## config.mk

```make
export PLATFORM = ihp-sg13g2
export DESIGN_NAME = mux_scan_nch_flat
export DESIGN_NICKNAME = d
export VERILOG_FILES = /design/src/rtl/mux_scan_nch_if.sv /design/src/rtl/mux_scan_nch.sv /design/src/flat_wrapper.sv
export SDC_FILE = /design/constraint.sdc
export NUM_CORES = 1
export LEC_CHECK = 0
export ABC_AREA = 1
export BUFFER_PORTS_ARGS = -buffer_cell sg13g2_buf_2
export CAP_MARGIN = 0
export CORE_MARGIN = 20
export CORE_UTILIZATION = 51
export DETAILED_ROUTE_END_ITERATION = 8
export PLACE_DENSITY = 0.91
export SYNTH_ARGS = -nofsm -noshare
export SYNTH_HDL_FRONTEND = slang
export SYNTH_SLANG_ARGS = --single-unit
```

## constraint.sdc

```tcl
create_clock -name clk -period 1.1 [get_ports clk]
set_input_delay 0 -clock clk [delete_from_list [all_inputs] [get_ports clk]]
set_output_delay 0 -clock clk [all_outputs]
set_load 0.02 [all_outputs]
```

## src/rtl/mux_scan_nch_if.sv

```systemverilog
// Channel-bank / selector bus for mux_scan_nch: flat channel data and controls in,
// selected sample and status out.
interface mux_scan_nch_if #(
   parameter int WIDTH = 8,
   parameter int NCH   = 4
);
   localparam int SEL_W = $clog2(NCH);

   logic [NCH*WIDTH-1:0] din;
   logic [SEL_W-1:0]     sel;
   logic                 mode;
   logic                 en;
   logic [WIDTH-1:0]     dout;
   logic                 dout_valid;
   logic [SEL_W-1:0]     cur_ch;
   logic                 scan_wrap;
   logic                 sel_err;

   modport master (
      output din, sel, mode, en,
      input  dout, dout_valid, cur_ch, scan_wrap, sel_err
   );

   modport slave (
      input  din, sel, mode, en,
      output dout, dout_valid, cur_ch, scan_wrap, sel_err
   );
endinterface

```

## src/rtl/mux_scan_nch.sv

```systemverilog
// Registered N-channel selector: manual channel select or timed scan across all channels.
//   state    | meaning
//   S_IDLE   | out of reset, nothing selected yet
//   S_MANUAL | dout follows the external select
//   S_SCAN   | sequencer steps through channels, DWELL cycles each
module mux_scan_nch #(
   parameter int WIDTH     = 8,
   parameter int NCH       = 4,
   parameter int DWELL     = 4,
   parameter int REV_ORDER = 1,
   localparam int SEL_W    = $clog2(NCH)
) (
   input  logic           clk,
   input  logic           rst_n,
   mux_scan_nch_if.slave  bus
);

   localparam int                DW_W     = (DWELL > 1) ? $clog2(DWELL) : 1;
   localparam logic [SEL_W-1:0]  LAST_CH  = SEL_W'(NCH - 1);
   localparam logic [DW_W-1:0]   DW_LAST  = DW_W'(DWELL - 1);
   // Physical channel that ends one pass of the scan order
   localparam logic [SEL_W-1:0]  SCAN_END = (REV_ORDER != 0) ? '0 : LAST_CH;

   typedef enum logic [1:0] {S_IDLE, S_MANUAL, S_SCAN} state_t;

   state_t            state_q, state_d;
   logic [WIDTH-1:0]  dout_q, dout_d;
   logic              valid_q, valid_d;
   logic [SEL_W-1:0]  cur_ch_q, cur_ch_d;
   logic              wrap_q, wrap_d;
   logic              err_q, err_d;
   logic [DW_W-1:0]   dwell_q, dwell_d;

   logic [SEL_W-1:0]  man_ch;
   logic              sel_oob;
   logic [SEL_W-1:0]  scan_nxt;

   function automatic logic [WIDTH-1:0] pick(input logic [NCH*WIDTH-1:0] v,
                                             input logic [SEL_W-1:0]     ch);
      return v[int'(ch)*WIDTH +: WIDTH];
   endfunction

   always_comb begin
      man_ch  = (REV_ORDER != 0) ? (LAST_CH - bus.sel) : bus.sel;
      sel_oob = (int'(bus.sel) >= NCH);
      if (REV_ORDER != 0)
         scan_nxt = (cur_ch_q == '0) ? LAST_CH : (cur_ch_q - SEL_W'(1));
      else
         scan_nxt = (cur_ch_q == LAST_CH) ? '0 : (cur_ch_q + SEL_W'(1));
   end

   always_comb begin
      state_d  = state_q;
      dout_d   = dout_q;
      valid_d  = valid_q;
      cur_ch_d = cur_ch_q;
      dwell_d  = dwell_q;
      err_d    = err_q;
      wrap_d   = 1'b0;
      if (bus.en) begin
         if (!bus.mode) begin
            // Leaving scan discards the scan position; an expiring dwell is ignored
            state_d = S_MANUAL;
            if (sel_oob) begin
               valid_d = 1'b0;
               err_d   = 1'b1;
            end else begin
               cur_ch_d = man_ch;
               dout_d   = pick(bus.din, man_ch);
               valid_d  = 1'b1;
               err_d    = 1'b0;
            end
         end else if (state_q != S_SCAN) begin
            state_d  = S_SCAN;
            cur_ch_d = '0;
            dwell_d  = '0;
            dout_d   = pick(bus.din, '0);
            valid_d  = 1'b1;
            err_d    = 1'b0;
         end else begin
            valid_d = 1'b1;
            err_d   = 1'b0;
            if (dwell_q == DW_LAST) begin
               dwell_d  = '0;
               cur_ch_d = scan_nxt;
               wrap_d   = (cur_ch_q == SCAN_END);
            end else begin
               dwell_d = dwell_q + DW_W'(1);
            end
            dout_d = pick(bus.din, cur_ch_d);
         end
      end
   end

   always_ff @(posedge clk) begin
      if (!rst_n) begin
         state_q  <= S_IDLE;
         dout_q   <= '0;
         valid_q  <= 1'b0;
         cur_ch_q <= '0;
         wrap_q   <= 1'b0;
         err_q    <= 1'b0;
         dwell_q  <= '0;
      end else begin
         state_q  <= state_d;
         dout_q   <= dout_d;
         valid_q  <= valid_d;
         cur_ch_q <= cur_ch_d;
         wrap_q   <= wrap_d;
         err_q    <= err_d;
         dwell_q  <= dwell_d;
      end
   end

   assign bus.dout       = dout_q;
   assign bus.dout_valid = valid_q;
   assign bus.cur_ch     = cur_ch_q;
   assign bus.scan_wrap  = wrap_q;
   assign bus.sel_err    = err_q;

endmodule

```

## src/flat_wrapper.sv

```systemverilog
// flat-port wrapper written by rule: the top's interface ports become plain ports
module mux_scan_nch_flat 
#(
   parameter int WIDTH     = 8,
   parameter int NCH       = 4,
   parameter int DWELL     = 4,
   parameter int REV_ORDER = 1,
   localparam int SEL_W    = $clog2(NCH)
)
  (clk, rst_n, bus_din, bus_sel, bus_mode, bus_en, bus_dout, bus_dout_valid, bus_cur_ch, bus_scan_wrap, bus_sel_err);
  mux_scan_nch_if #(.WIDTH(WIDTH), .NCH(NCH)) bus_i ();
  input  logic clk;
  input  logic rst_n;
  input wire logic [$bits(bus_i.din)-1:0] bus_din;
  input wire logic [$bits(bus_i.sel)-1:0] bus_sel;
  input wire logic [$bits(bus_i.mode)-1:0] bus_mode;
  input wire logic [$bits(bus_i.en)-1:0] bus_en;
  output wire logic [$bits(bus_i.dout)-1:0] bus_dout;
  output wire logic [$bits(bus_i.dout_valid)-1:0] bus_dout_valid;
  output wire logic [$bits(bus_i.cur_ch)-1:0] bus_cur_ch;
  output wire logic [$bits(bus_i.scan_wrap)-1:0] bus_scan_wrap;
  output wire logic [$bits(bus_i.sel_err)-1:0] bus_sel_err;
  assign bus_i.din = bus_din;
  assign bus_i.sel = bus_sel;
  assign bus_i.mode = bus_mode;
  assign bus_i.en = bus_en;
  assign bus_dout = bus_i.dout;
  assign bus_dout_valid = bus_i.dout_valid;
  assign bus_cur_ch = bus_i.cur_ch;
  assign bus_scan_wrap = bus_i.scan_wrap;
  assign bus_sel_err = bus_i.sel_err;
  mux_scan_nch #(.WIDTH(WIDTH), .NCH(NCH), .DWELL(DWELL), .REV_ORDER(REV_ORDER)) u_core (.clk(clk), .rst_n(rst_n), .bus(bus_i));
endmodule
```

==> results of run 1 <==
[layout make-up]
class	count	area, µm²
clock buffers	5	45.4
repair buffers	81	742
tie cells	17	123
multi-input cells	146	1280
inverters	18	102
flip-flops and latches	16	789
fillers	192	840
[layer usage]
metal | GRT usage [%] | routed length, µm
Metal2 | 20.6 | 3090
Metal3 | 11.3 | 2560
Metal4 | 0.806 | 716
Metal5 | 0 | 25
[layout by cell type (no fill, tap or decap), types with 2 or more instances in the layout]
cell type and count:
a21oi_1 11, nand2b_1 2, dfrbpq_1 13, nand2_2 12
o21ai_1 29, inv_2 2, nor2_1 23, tiehi 16
mux2_1 2, nor2b_2 2, buf_8 3, buf_2 63
nand2_1 38, nand3_1 7, inv_1 16, dfrbpq_2 3
nor2b_1 13, nor3_1 2, buf_1 20
[worst max-delay path, delay by kind of cell, from the launching register on]
family                 cells  cell delay (ns)
flip-flops                 1             0.21
AND/OR/NAND/NOR            9             0.72
buffers and inverters      2             0.17
[stage by stage]
stage	TNS (ns)	hold slack [ns]	total power [mW]	std cells
after floorplan	0	0.0871	0.984	203
after global placement	0	0.194	1.10	261
after detailed placement	-0.125	0.206	1.11	261
after CTS	-0.00860	0.00796	1.32	278
after global routing	-1.31	0.00942	1.40	283
final	-0.624	0.0160	1.34	283
[cells in the mapped netlist (all sizes together)]
cell type   n  area share, %
a21oi      11            4.6
xnor2       1           0.67
inv        18            4.5
nand2b      2           0.83
o21ai      29             12
nand2      50             17
nor3        2           0.83
tiehi       1           0.33
nor2       24            8.2
mux2        2            1.7
nand3       7            2.9
dfrbpq     16             36
nor4        1           0.50
buf         6            2.1
nor2b      15            6.2
a221oi      1           0.67
tielo       1           0.33
a22oi       1           0.50
[timing repair]
item | in CTS | in global routing
hold buffers | 0 | 0
endpoints found under the setup margin | 7 | 9
pin swaps | 6 | 9
gates resized for setup | 6 | 22
setup buffers | 13 | 7
[report_power, final]
group	total, mW	switching [mW]	internal (mW)
sequential	0.835	0.0126	0.823
combinational	0.293	0.162	0.130
clock	0.217	0.127	0.0899
total	1.34	0.302	1.04
[registers in the layout, indices dropped and copies added, names as in the netlist]
register               count
u_core.state_q             2
u_core.bus.dout_valid      1
u_core.bus.cur_ch          2
u_core.bus.scan_wrap       1
u_core.dwell_q             2
u_core.bus.dout            8
[cell families after synthesis]
| logic type | share of synthesized area [%] |
|---|---|
| mux | 1.67 |
| flops | 36.0 |
| xor+xnor | 0.666 |
| simple gates | 36.6 |
| compound gates | 17.8 |
| buf+inv | 6.58 |
| other cells | 0.666 |
[final timing paths]
| check | end | start | cells past startpoint | slack (ns) |
|---|---|---|---|---|
| hold / removal | u_core.dwell_q[1] | rst_n | 3 | 0.02 |
| setup / recovery | u_core.bus.dout[5] | u_core.bus.cur_ch[0] | 11 | -0.11 |
| hold reg to reg | u_core.bus.dout_valid | u_core.bus.dout_valid | 2 | 0.30 |
| setup reg to reg | u_core.bus.dout[5] | u_core.bus.cur_ch[0] | 11 | -0.11 |
==> results.tsv, run 1 <==
metric	value	unit
register area share after synthesis	36.0	%
Design Area, Final	3080	µm²
Max-Cap Viols	0	
Final Hold Fails	0	
vias in the first global route	1482	
Die Y	105	µm
Cells after Synth	188	
1st-iter DRT viols	199	
Critical Path Sink Type	register	
outcome	finished with violations	
crit-path max cell delay	0.21	ns
CP Cell Sequence	buf_1 -> nand3_1 -> nand2_2 -> nand2_1 -> nand2_1 -> nand2_2 -> nand2_2 -> buf_8 -> nand2_1 -> nor2b_1 -> nor2_1	
GPL Wtd Cong	0.533	
core area	3920	µm²
unrepaired setup endpoints after global routing	yes	
Yosys cell types	21	
share of layout cells above drive strength 1	30.4	%
io pins	51	
post-route setup slack	-0.112	ns
global-route wire length before repair	9.32	mm
Initial DRT Pass Iterations	4	
crit share post-route	110	%
slowest CP cell	dfrbpq_2	
row count	16	
largest net degree at the start of global routing	9	
Final Util	78.6	%
fin crit period	1.21	ns
IO buf count	49	
CP Class	reg -> reg	
Finish-stage setup viols	8	
Max Clk Rate	825	MHz
CP arrival	1.27	ns
Die Wd	105	µm
worst hold path type	in -> reg	
total track usage	7.85	%
initial antenna violation count	0	
Ys Warns	1	
synthesized area	2180	µm²
#FFs+latches synth	16	
Root Buffer	buf_2	
WL/cell	22.6	µm
CP Launch Type	register	
clock sinks	16	
Slew headroom	93.0	%
Peak supply drop	7.30	mV
CP required	1.16	ns
die area	11100	µm²
Skew-Pair Late Insertion Delay	0.18	ns
max-fanout violation count	0	
grt ovf	0	
placed instance area	2840	µm²
violated checks	negative setup slack	
Slew Limit Fails	0	
clock skew	0.00889	ns
Worst Tran Pin Value	0.175	ns
critical path peak fanout	7	
Syn Area/Cell	11.6	µm²
tap cell count	0	
CTS tree	done	
pre-CTS setup slack	-0.0400	ns
Clock Path Buffers	2	
H-tree depth	2	
Initial Utilization	55.6	%
Inserted Clock Buffers	5	
PD cells	437	nW/µm²
# diodes	0	
CTS clk-pin slew, worst paths	0.06	ns
vias per inst	5.71	
Post-Route WL	6.39	mm
# DRC	0	
ANT nets after route	0	
nets	323	
P&R area growth vs syn	41.3	%
vias	1616	
Pleak	69.9	nW
dpl hpwl	4.87	mm
(Power assumes the default switching activity.)
==> run 2: changes to the inputs <==
--- a/config.mk
+++ b/config.mk
@@ -6,12 +6,12 @@
 export NUM_CORES = 1
 export LEC_CHECK = 0
 export ABC_AREA = 1
-export BUFFER_PORTS_ARGS = -buffer_cell sg13g2_buf_2
 export CAP_MARGIN = 0
-export CORE_MARGIN = 20
-export CORE_UTILIZATION = 51
+export CORE_AREA = 20 20 83 86
 export DETAILED_ROUTE_END_ITERATION = 8
-export PLACE_DENSITY = 0.91
+export DIE_AREA = 0 0 103 106
+export DONT_BUFFER_PORTS = 1
+export PLACE_DENSITY = 0.82
 export SYNTH_ARGS = -nofsm -noshare
 export SYNTH_HDL_FRONTEND = slang
 export SYNTH_SLANG_ARGS = --single-unit
==> run 2 against run 1 <==
- clock skew rose by 0.00095 ns
- design area is 9.7% lower
- register-to-register slack improved by 0.05 ns
- largest power group unchanged
- final cell count decreased by 17%
- total power fell by 3.9%
- first-iteration DRC count down 15%
- the run still ends with negative setup slack unresolved
- critical path type unchanged
- sequential share of layout area increased by 2.8 points
- clock-buffer cell count unchanged
- sequential power rose by 2%
- highest routed layer is now Metal4
- die area is 1.7% lower
==> results.tsv, run 2 (synthesis gave the netlist of run 1 again) <==
metric	value	unit	change
max-fanout violation count	0		unchanged
vias	1409		was 1,616
# DRC	0		unchanged
Design Area, Final	2780	µm²	was 3080 µm²
Peak supply drop	3.22	mV	was 7.30 mV
total track usage	7.31	%	was 7.85%
crit-path max cell delay	0.22	ns	was 0.21 ns
tap cell count	0		unchanged
Reg2Reg Depth	11		unchanged
hold path depth	4		was 3
WL/cell	26.0	µm	was 22.6 µm
Final Util	73.7	%	was 78.6%
CP Class	reg -> reg		unchanged
GR peak layer	Metal2		unchanged
slowest CP cell	dfrbpq_2		unchanged
critical path peak fanout	7		unchanged
CTS tree	done		unchanged
Die Wd	103	µm	was 105 µm
die area	10900	µm²	was 11,100 µm²
PD cells	465	nW/µm²	was 437 nW/µm²
Critical Path Sink Type	register		unchanged
crit share post-route	106	%	was 110%
clock sinks	16		unchanged
Post-Route WL	6.13	mm	was 6.39 mm
1st-iter DRT viols	170		was 199
RR Endpoint	u_core.bus.dout[5]		unchanged
Final Hold Fails	0		unchanged
GPL Wtd Cong	0.614		was 0.533
Skew-Pair Late Insertion Delay	0.19	ns	was 0.18 ns
commonest non-fill, non-tap cells in the layout	nand2_1 (41), o21ai_1 (29), nor2_1 (22)		was buf_2 (63), nand2_1 (38), o21ai_1 (29)
Clock Path Buffers	2		unchanged
violated checks	negative setup slack		unchanged
Inserted Clock Buffers	5		unchanged
Root Buffer	buf_2		unchanged
Worst R2R Start	u_core.dwell_q[0]		was u_core.bus.cur_ch[0]
CP Launch Type	register		unchanged
placed instance area	2340	µm²	was 2840 µm²
max reg flops	8		unchanged
GR Util Metal4	0	%	was 0.806%
most frequent CP cell	nand2_2		
Metal3 Usage GRT	12.0	%	was 11.3%
hold_sp	bus_din[4]		was rst_n
core area	3770	µm²	was 3920 µm²
P&R area growth vs syn	27.6	%	was 41.3%
Die Y	106	µm	was 105 µm
crit-path leading delay family	simple AND/OR/NAND/NOR gates		unchanged
most common cell after layout, fill and taps aside	nand2_1		was buf_2
outcome	finished with violations		unchanged
Crit path depth	11		unchanged
CP arrival	1.22	ns	was 1.27 ns
IO buf count	0		was 49
Reg2Reg Setup Slack	-0.07	ns	was -0.11 ns
Metal2 usage	18.1	%	was 20.6%
Max-Cap Viols	0		unchanged
# diodes	0		unchanged
clock skew	0.00984	ns	was 0.00889 ns
Initial Utilization	57.7	%	was 55.6%
Worst Tran Pin Value	0.206	ns	was 0.175 ns
share of layout cells above drive strength 1	13.1	%	was 30.4%
fin crit period	1.17	ns	was 1.21 ns
vias in the first global route	1330		was 1,482
nets	276		was 323
ANT nets after route	0		unchanged
unrepaired setup endpoints after global routing	yes		unchanged
Pleak	78.2	nW	was 69.9 nW
CP required	1.16	ns	about the same
row count	16		unchanged
fillcell total	187		was 192
worst hold path type	in -> reg		unchanged
Slew Limit Fails	0		unchanged
dpl hpwl	4.17	mm	was 4.87 mm
CP Cell Sequence	nand2_2 -> nand2_2 -> nand2_2 -> nor2_2 -> inv_2 -> o21ai_1 -> buf_4 -> nand2_2 -> nand2_1 -> nor2b_1 -> nor2_1		was buf_1 -> nand3_1 -> nand2_2 -> nand2_1 -> nand2_1 -> nand2_2 -> nand2_2 -> buf_8 -> nand2_1 -> nor2b_1 -> nor2_1
io pins	51		unchanged
Slew headroom	91.8	%	was 93.0%
Finish-stage setup viols	8		unchanged
Worst Path Buf+Inv	2		unchanged
global-route wire length before repair	8.44	mm	was 9.32 mm
Initial DRT Pass Iterations	4		unchanged
worst hold endpoint	u_core.bus.dout[4]		was u_core.dwell_q[1]
H-tree depth	2		unchanged
largest net degree at the start of global routing	13		was 9
grt ovf	0		unchanged
CTS clk-pin slew, worst paths	0.05	ns	was 0.06 ns
initial antenna violation count	0		unchanged
Max Clk Rate	857	MHz	was 825 MHz
vias per inst	5.97		was 5.71
WHS	0.0126	ns	was 0.0160 ns
post-route setup slack	-0.0668	ns	was -0.112 ns
==> run 2: tightest hold or removal path, stage by stage <==
cell and delay (ns):
nand2_1 0.03, nand2_1 0.04, nor2b_1 0.06, nor2_1 0.03
==> run 2: per-stage QoR <==
stage	worst slack, ns	instances	total power [mW]	setup TNS [ns]
5_1_grt	-0.160	236	1.35	-1.01
3_5_place_dp	-0.0318	207	1.01	-0.107
4_1_cts	0.00759	226	1.27	0
2_1_floorplan	0.0274	203	0.984	0
3_3_place_gp	-0.0135	207	1.01	-0.0257
6_report	-0.0668	236	1.29	-0.317
==> run 2: power by group <==
group          total, mW  switching (mW)  internal (mW)
clock network      0.218           0.129         0.0899
registers          0.851          0.0284          0.823
logic              0.223           0.116          0.106
==> run 2: timing repair <==
action | 4_1_cts | 5_1_grt
setup endpoints to repair | 7 | 8
cloned | 0 | 0
pin swaps | 1 | 9
endpoints found under the hold margin | 16 | 0
resized for setup | 3 | 18
hold buffers | 14 | 0
setup buffers | 0 | 7
==> run 2: how the worst max path moves through the flow <==
| stage | slack, ns | end | start |
|---|---|---|---|
| floorplan | 0.03 | u_core.bus.dout[3] | u_core.bus.cur_ch[0] |
| global placement | -0.01 | u_core.bus.dout[1] | u_core.dwell_q[1] |
| detailed placement | -0.03 | u_core.bus.dout[2] | u_core.dwell_q[1] |
| CTS | 0.008 | u_core.bus.dout[6] | u_core.dwell_q[0] |
| global route | -0.16 | u_core.bus.dout[5] | u_core.dwell_q[0] |
| finish | -0.07 | u_core.bus.dout[5] | u_core.dwell_q[0] |
==> run 2: routing by layer <==
metal	wire length, µm	part of all wire, %
Metal2	2910	47
Metal3	2700	44
Metal4	524	8.5
Metal5	0	0
==> run 2: layout make-up <==
| class | instances | area, µm² | area share [%] |
|---|---|---|---|
| Multi-Input combinational cell | 146 | 1280 | 46.0 |
| Sequential cell | 16 | 789 | 28.4 |
| Timing Repair Buffer | 34 | 441 | 15.9 |
| Tie cell | 17 | 123 | 4.44 |
| Inverter | 18 | 103 | 3.72 |
| Clock buffer | 5 | 45.4 | 1.63 |
==> run 3: changes to the inputs <==
--- a/config.mk
+++ b/config.mk
@@ -8,10 +8,11 @@
 export ABC_AREA = 1
 export CAP_MARGIN = 0
 export CORE_AREA = 20 20 83 86
+export CTS_CLUSTER_DIAMETER = 50
 export DETAILED_ROUTE_END_ITERATION = 8
 export DIE_AREA = 0 0 103 106
 export DONT_BUFFER_PORTS = 1
-export PLACE_DENSITY = 0.82
+export PLACE_DENSITY = 0.85
 export SYNTH_ARGS = -nofsm -noshare
 export SYNTH_HDL_FRONTEND = slang
 export SYNTH_SLANG_ARGS = --single-unit
==> constraint.sdc (replaced) <==
create_clock -name clk -period 1.2 [get_ports clk]
set_input_delay 0 -clock clk [delete_from_list [all_inputs] [get_ports clk]]
set_output_delay 0 -clock clk [all_outputs]
set_load 0.02 [all_outputs]
==> run 3 against run 2 <==
- the run now ends clean
- final cell count down 5.1%
- critical path depth decreased by 1
- register-to-register slack improved by 0.15 ns
- combinational power decreased by 22%
- routed wire length is 14% lower
- non-clock buffer count is 12 lower
- design area down 6.5%
- core utilization is 4.8 points lower
- worst hold slack better by 0.0054 ns
- clock power is 12% lower
- critical path type unchanged
- largest power group unchanged
- highest routed layer unchanged
==> results.tsv, run 3 (synthesis gave the netlist of run 1 again) <==
metric	value	unit	change
io pins	51		unchanged
Post-Route WL	5.26	mm	was 6.13 mm
core area	3770	µm²	unchanged
global-route wire length before repair	8.06	mm	was 8.44 mm
grt ovf	0		unchanged
crit share post-route	92.7	%	was 106%
GR Util Metal4	0.138	%	was 0%
RR Endpoint	u_core.bus.dout[1]		was u_core.bus.dout[5]
Pleak	83.6	nW	was 78.2 nW
nets	264		was 276
slowest CP cell	dfrbpq_2		unchanged
Peak supply drop	3.78	mV	was 3.22 mV
max reg flops	8		unchanged
Finish-stage setup viols	0		was 8
Worst Tran Pin Value	0.172	ns	was 0.206 ns
max-fanout violation count	0		unchanged
area of the multi-input gates	1260	µm²	was 1280 µm²
CP Class	reg -> reg		unchanged
H-tree depth	2		unchanged
ANT nets after route	0		unchanged
Root Buffer	buf_2		unchanged
dpl hpwl	4.22	mm	was 4.17 mm
register area	789	µm²	unchanged
total track usage	6.91	%	was 7.31%
CP Launch Type	register		unchanged
# diodes	0		unchanged
Skew-Pair Late Insertion Delay	0.19	ns	about the same
share of layout cells above drive strength 1	10.7	%	was 13.1%
commonest non-fill, non-tap cells in the layout	nand2_1 (45), o21ai_1 (29), nor2_1 (22)		was nand2_1 (41), o21ai_1 (29), nor2_1 (22)
Reg2Reg Depth	10		was 11
Inserted Clock Buffers	5		unchanged
# DRC	0		unchanged
Die Wd	103	µm	unchanged
Initial Utilization	57.7	%	unchanged
vias	1307		was 1,409
CTS clk-pin slew, worst paths	0.05	ns	about the same
tap cell count	0		unchanged
IO buf count	0		unchanged
CTS tree	done		unchanged
GR peak layer	Metal2		unchanged
WHS	0.0180	ns	was 0.0126 ns
CP required	1.27	ns	was 1.16 ns
Placed Cells	204		was 207
Critical Path Sink Type	register		unchanged
GPL Wtd Cong	0.566		was 0.614
Non-Filler Instances	224		was 236
P&R area growth vs syn	19.2	%	was 27.6%
clock sinks	16		unchanged
critical path peak fanout	8		was 7
WL/cell	23.5	µm	was 26.0 µm
Worst R2R Start	u_core.dwell_q[0]		unchanged
Slew Limit Fails	0		unchanged
outcome	complete, no violations		was finished with violations
Max Clk Rate	899	MHz	was 857 MHz
Max-Cap Viols	0		unchanged
Metal3 Usage GRT	11.5	%	was 12.0%
clock skew	0.00737	ns	was 0.00984 ns
Clock Path Buffers	2		unchanged
most common cell after layout, fill and taps aside	nand2_1		unchanged
Slew headroom	93.2	%	was 91.8%
Reg2Reg Setup Slack	0.09	ns	was -0.07 ns
Metal2 usage	16.8	%	was 18.1%
hold path depth	4		unchanged
CP Cell Sequence	nand3_1 -> nand2_2 -> buf_4 -> buf_4 -> nand2_1 -> o21ai_1 -> a21oi_1 -> nand2_1 -> nor2b_1 -> nor2_1		was nand2_2 -> nand2_2 -> nand2_2 -> nor2_2 -> inv_2 -> o21ai_1 -> buf_4 -> nand2_2 -> nand2_1 -> nor2b_1 -> nor2_1
worst hold path type	in -> reg		unchanged
CP arrival	1.18	ns	was 1.22 ns
Die Y	106	µm	unchanged
worst hold endpoint	u_core.bus.dout[1]		was u_core.bus.dout[4]
Initial DRT Pass Iterations	4		unchanged
fillcell total	210		was 187
row count	16		unchanged
initial antenna violation count	0		unchanged
largest net degree at the start of global routing	13		unchanged
PD cells	442	nW/µm²	was 465 nW/µm²
vias per inst	5.83		was 5.97
Final Hold Fails	0		unchanged
hold_sp	bus_din[9]		was bus_din[4]
crit-path max cell delay	0.21	ns	was 0.22 ns
fin crit period	1.11	ns	was 1.17 ns
die area	10900	µm²	unchanged
vias in the first global route	1304		was 1,330
1st-iter DRT viols	105		was 170
-- run 3: per-layer routing --
metal | vias up | routed length [µm]
Metal5 | - | 0
Metal4 | 0 | 318
Metal3 | 56 | 2460
Metal2 | 579 | 2480
Metal1 | 672 | -
-- run 3: worst max-delay path by stage --
stage	slack, ns	depth (start not counted)	from	to
floorplan	0.13	10	u_core.bus.cur_ch[0]	u_core.bus.dout[3]
global placement	0.11	10	u_core.bus.cur_ch[0]	u_core.bus.dout[1]
detailed placement	0.02	10	u_core.dwell_q[1]	u_core.bus.dout[1]
CTS	0.01	10	u_core.dwell_q[1]	u_core.bus.dout[1]
global route	-0.005	11	u_core.bus.cur_ch[0]	u_core.bus.dout[3]
finish	0.09	10	u_core.dwell_q[0]	u_core.bus.dout[1]
-- run 3: worst max-delay path: cells and delay by family (launching register included) --
kind | cells | cell delay (ns)
AND/OR/NAND/NOR | 6 | 0.40
buffers and inverters | 2 | 0.23
flip-flops | 1 | 0.21
AO/OA/AOI/OAI | 2 | 0.14
-- run 3: layout make-up --
cell class / instances / area share, %
Timing Repair Buffer: 22 / 10.7
Tie cell: 17 / 4.75
Sequential cell: 16 / 30.4
Inverter: 18 / 3.84
Multi-Input combinational cell: 146 / 48.6
Clock buffer: 5 / 1.75
-- run 3: power by group --
group	switching, mW	internal (mW)
Combinational	0.0936	0.0809
Clock	0.109	0.0821
Sequential	0.0268	0.755
Total	0.230	0.918
-- run 3: metrics by stage --
step	setup TNS [ns]	instance area (µm²)	power [mW]	worst slack (ns)	util [%]
finish	0	2600	1.15	0.0876	68.8
global route	-0.00685	2600	1.20	-0.00489	68.8
CTS	0	2530	1.14	0.0112	67.0
detailed placement	0	2300	0.925	0.0237	61.1
global placement	0	2300	0.919	0.107	61.1
floorplan	0	2290	0.902	0.127	-
-- run 3: repair_timing --
action | CTS | global route
gates resized for setup | 0 | 13
hold buffers | 11 | 0
endpoints found under the setup margin | 0 | 7
hold endpoints to repair | 16 | 0
setup buffers | 0 | 1
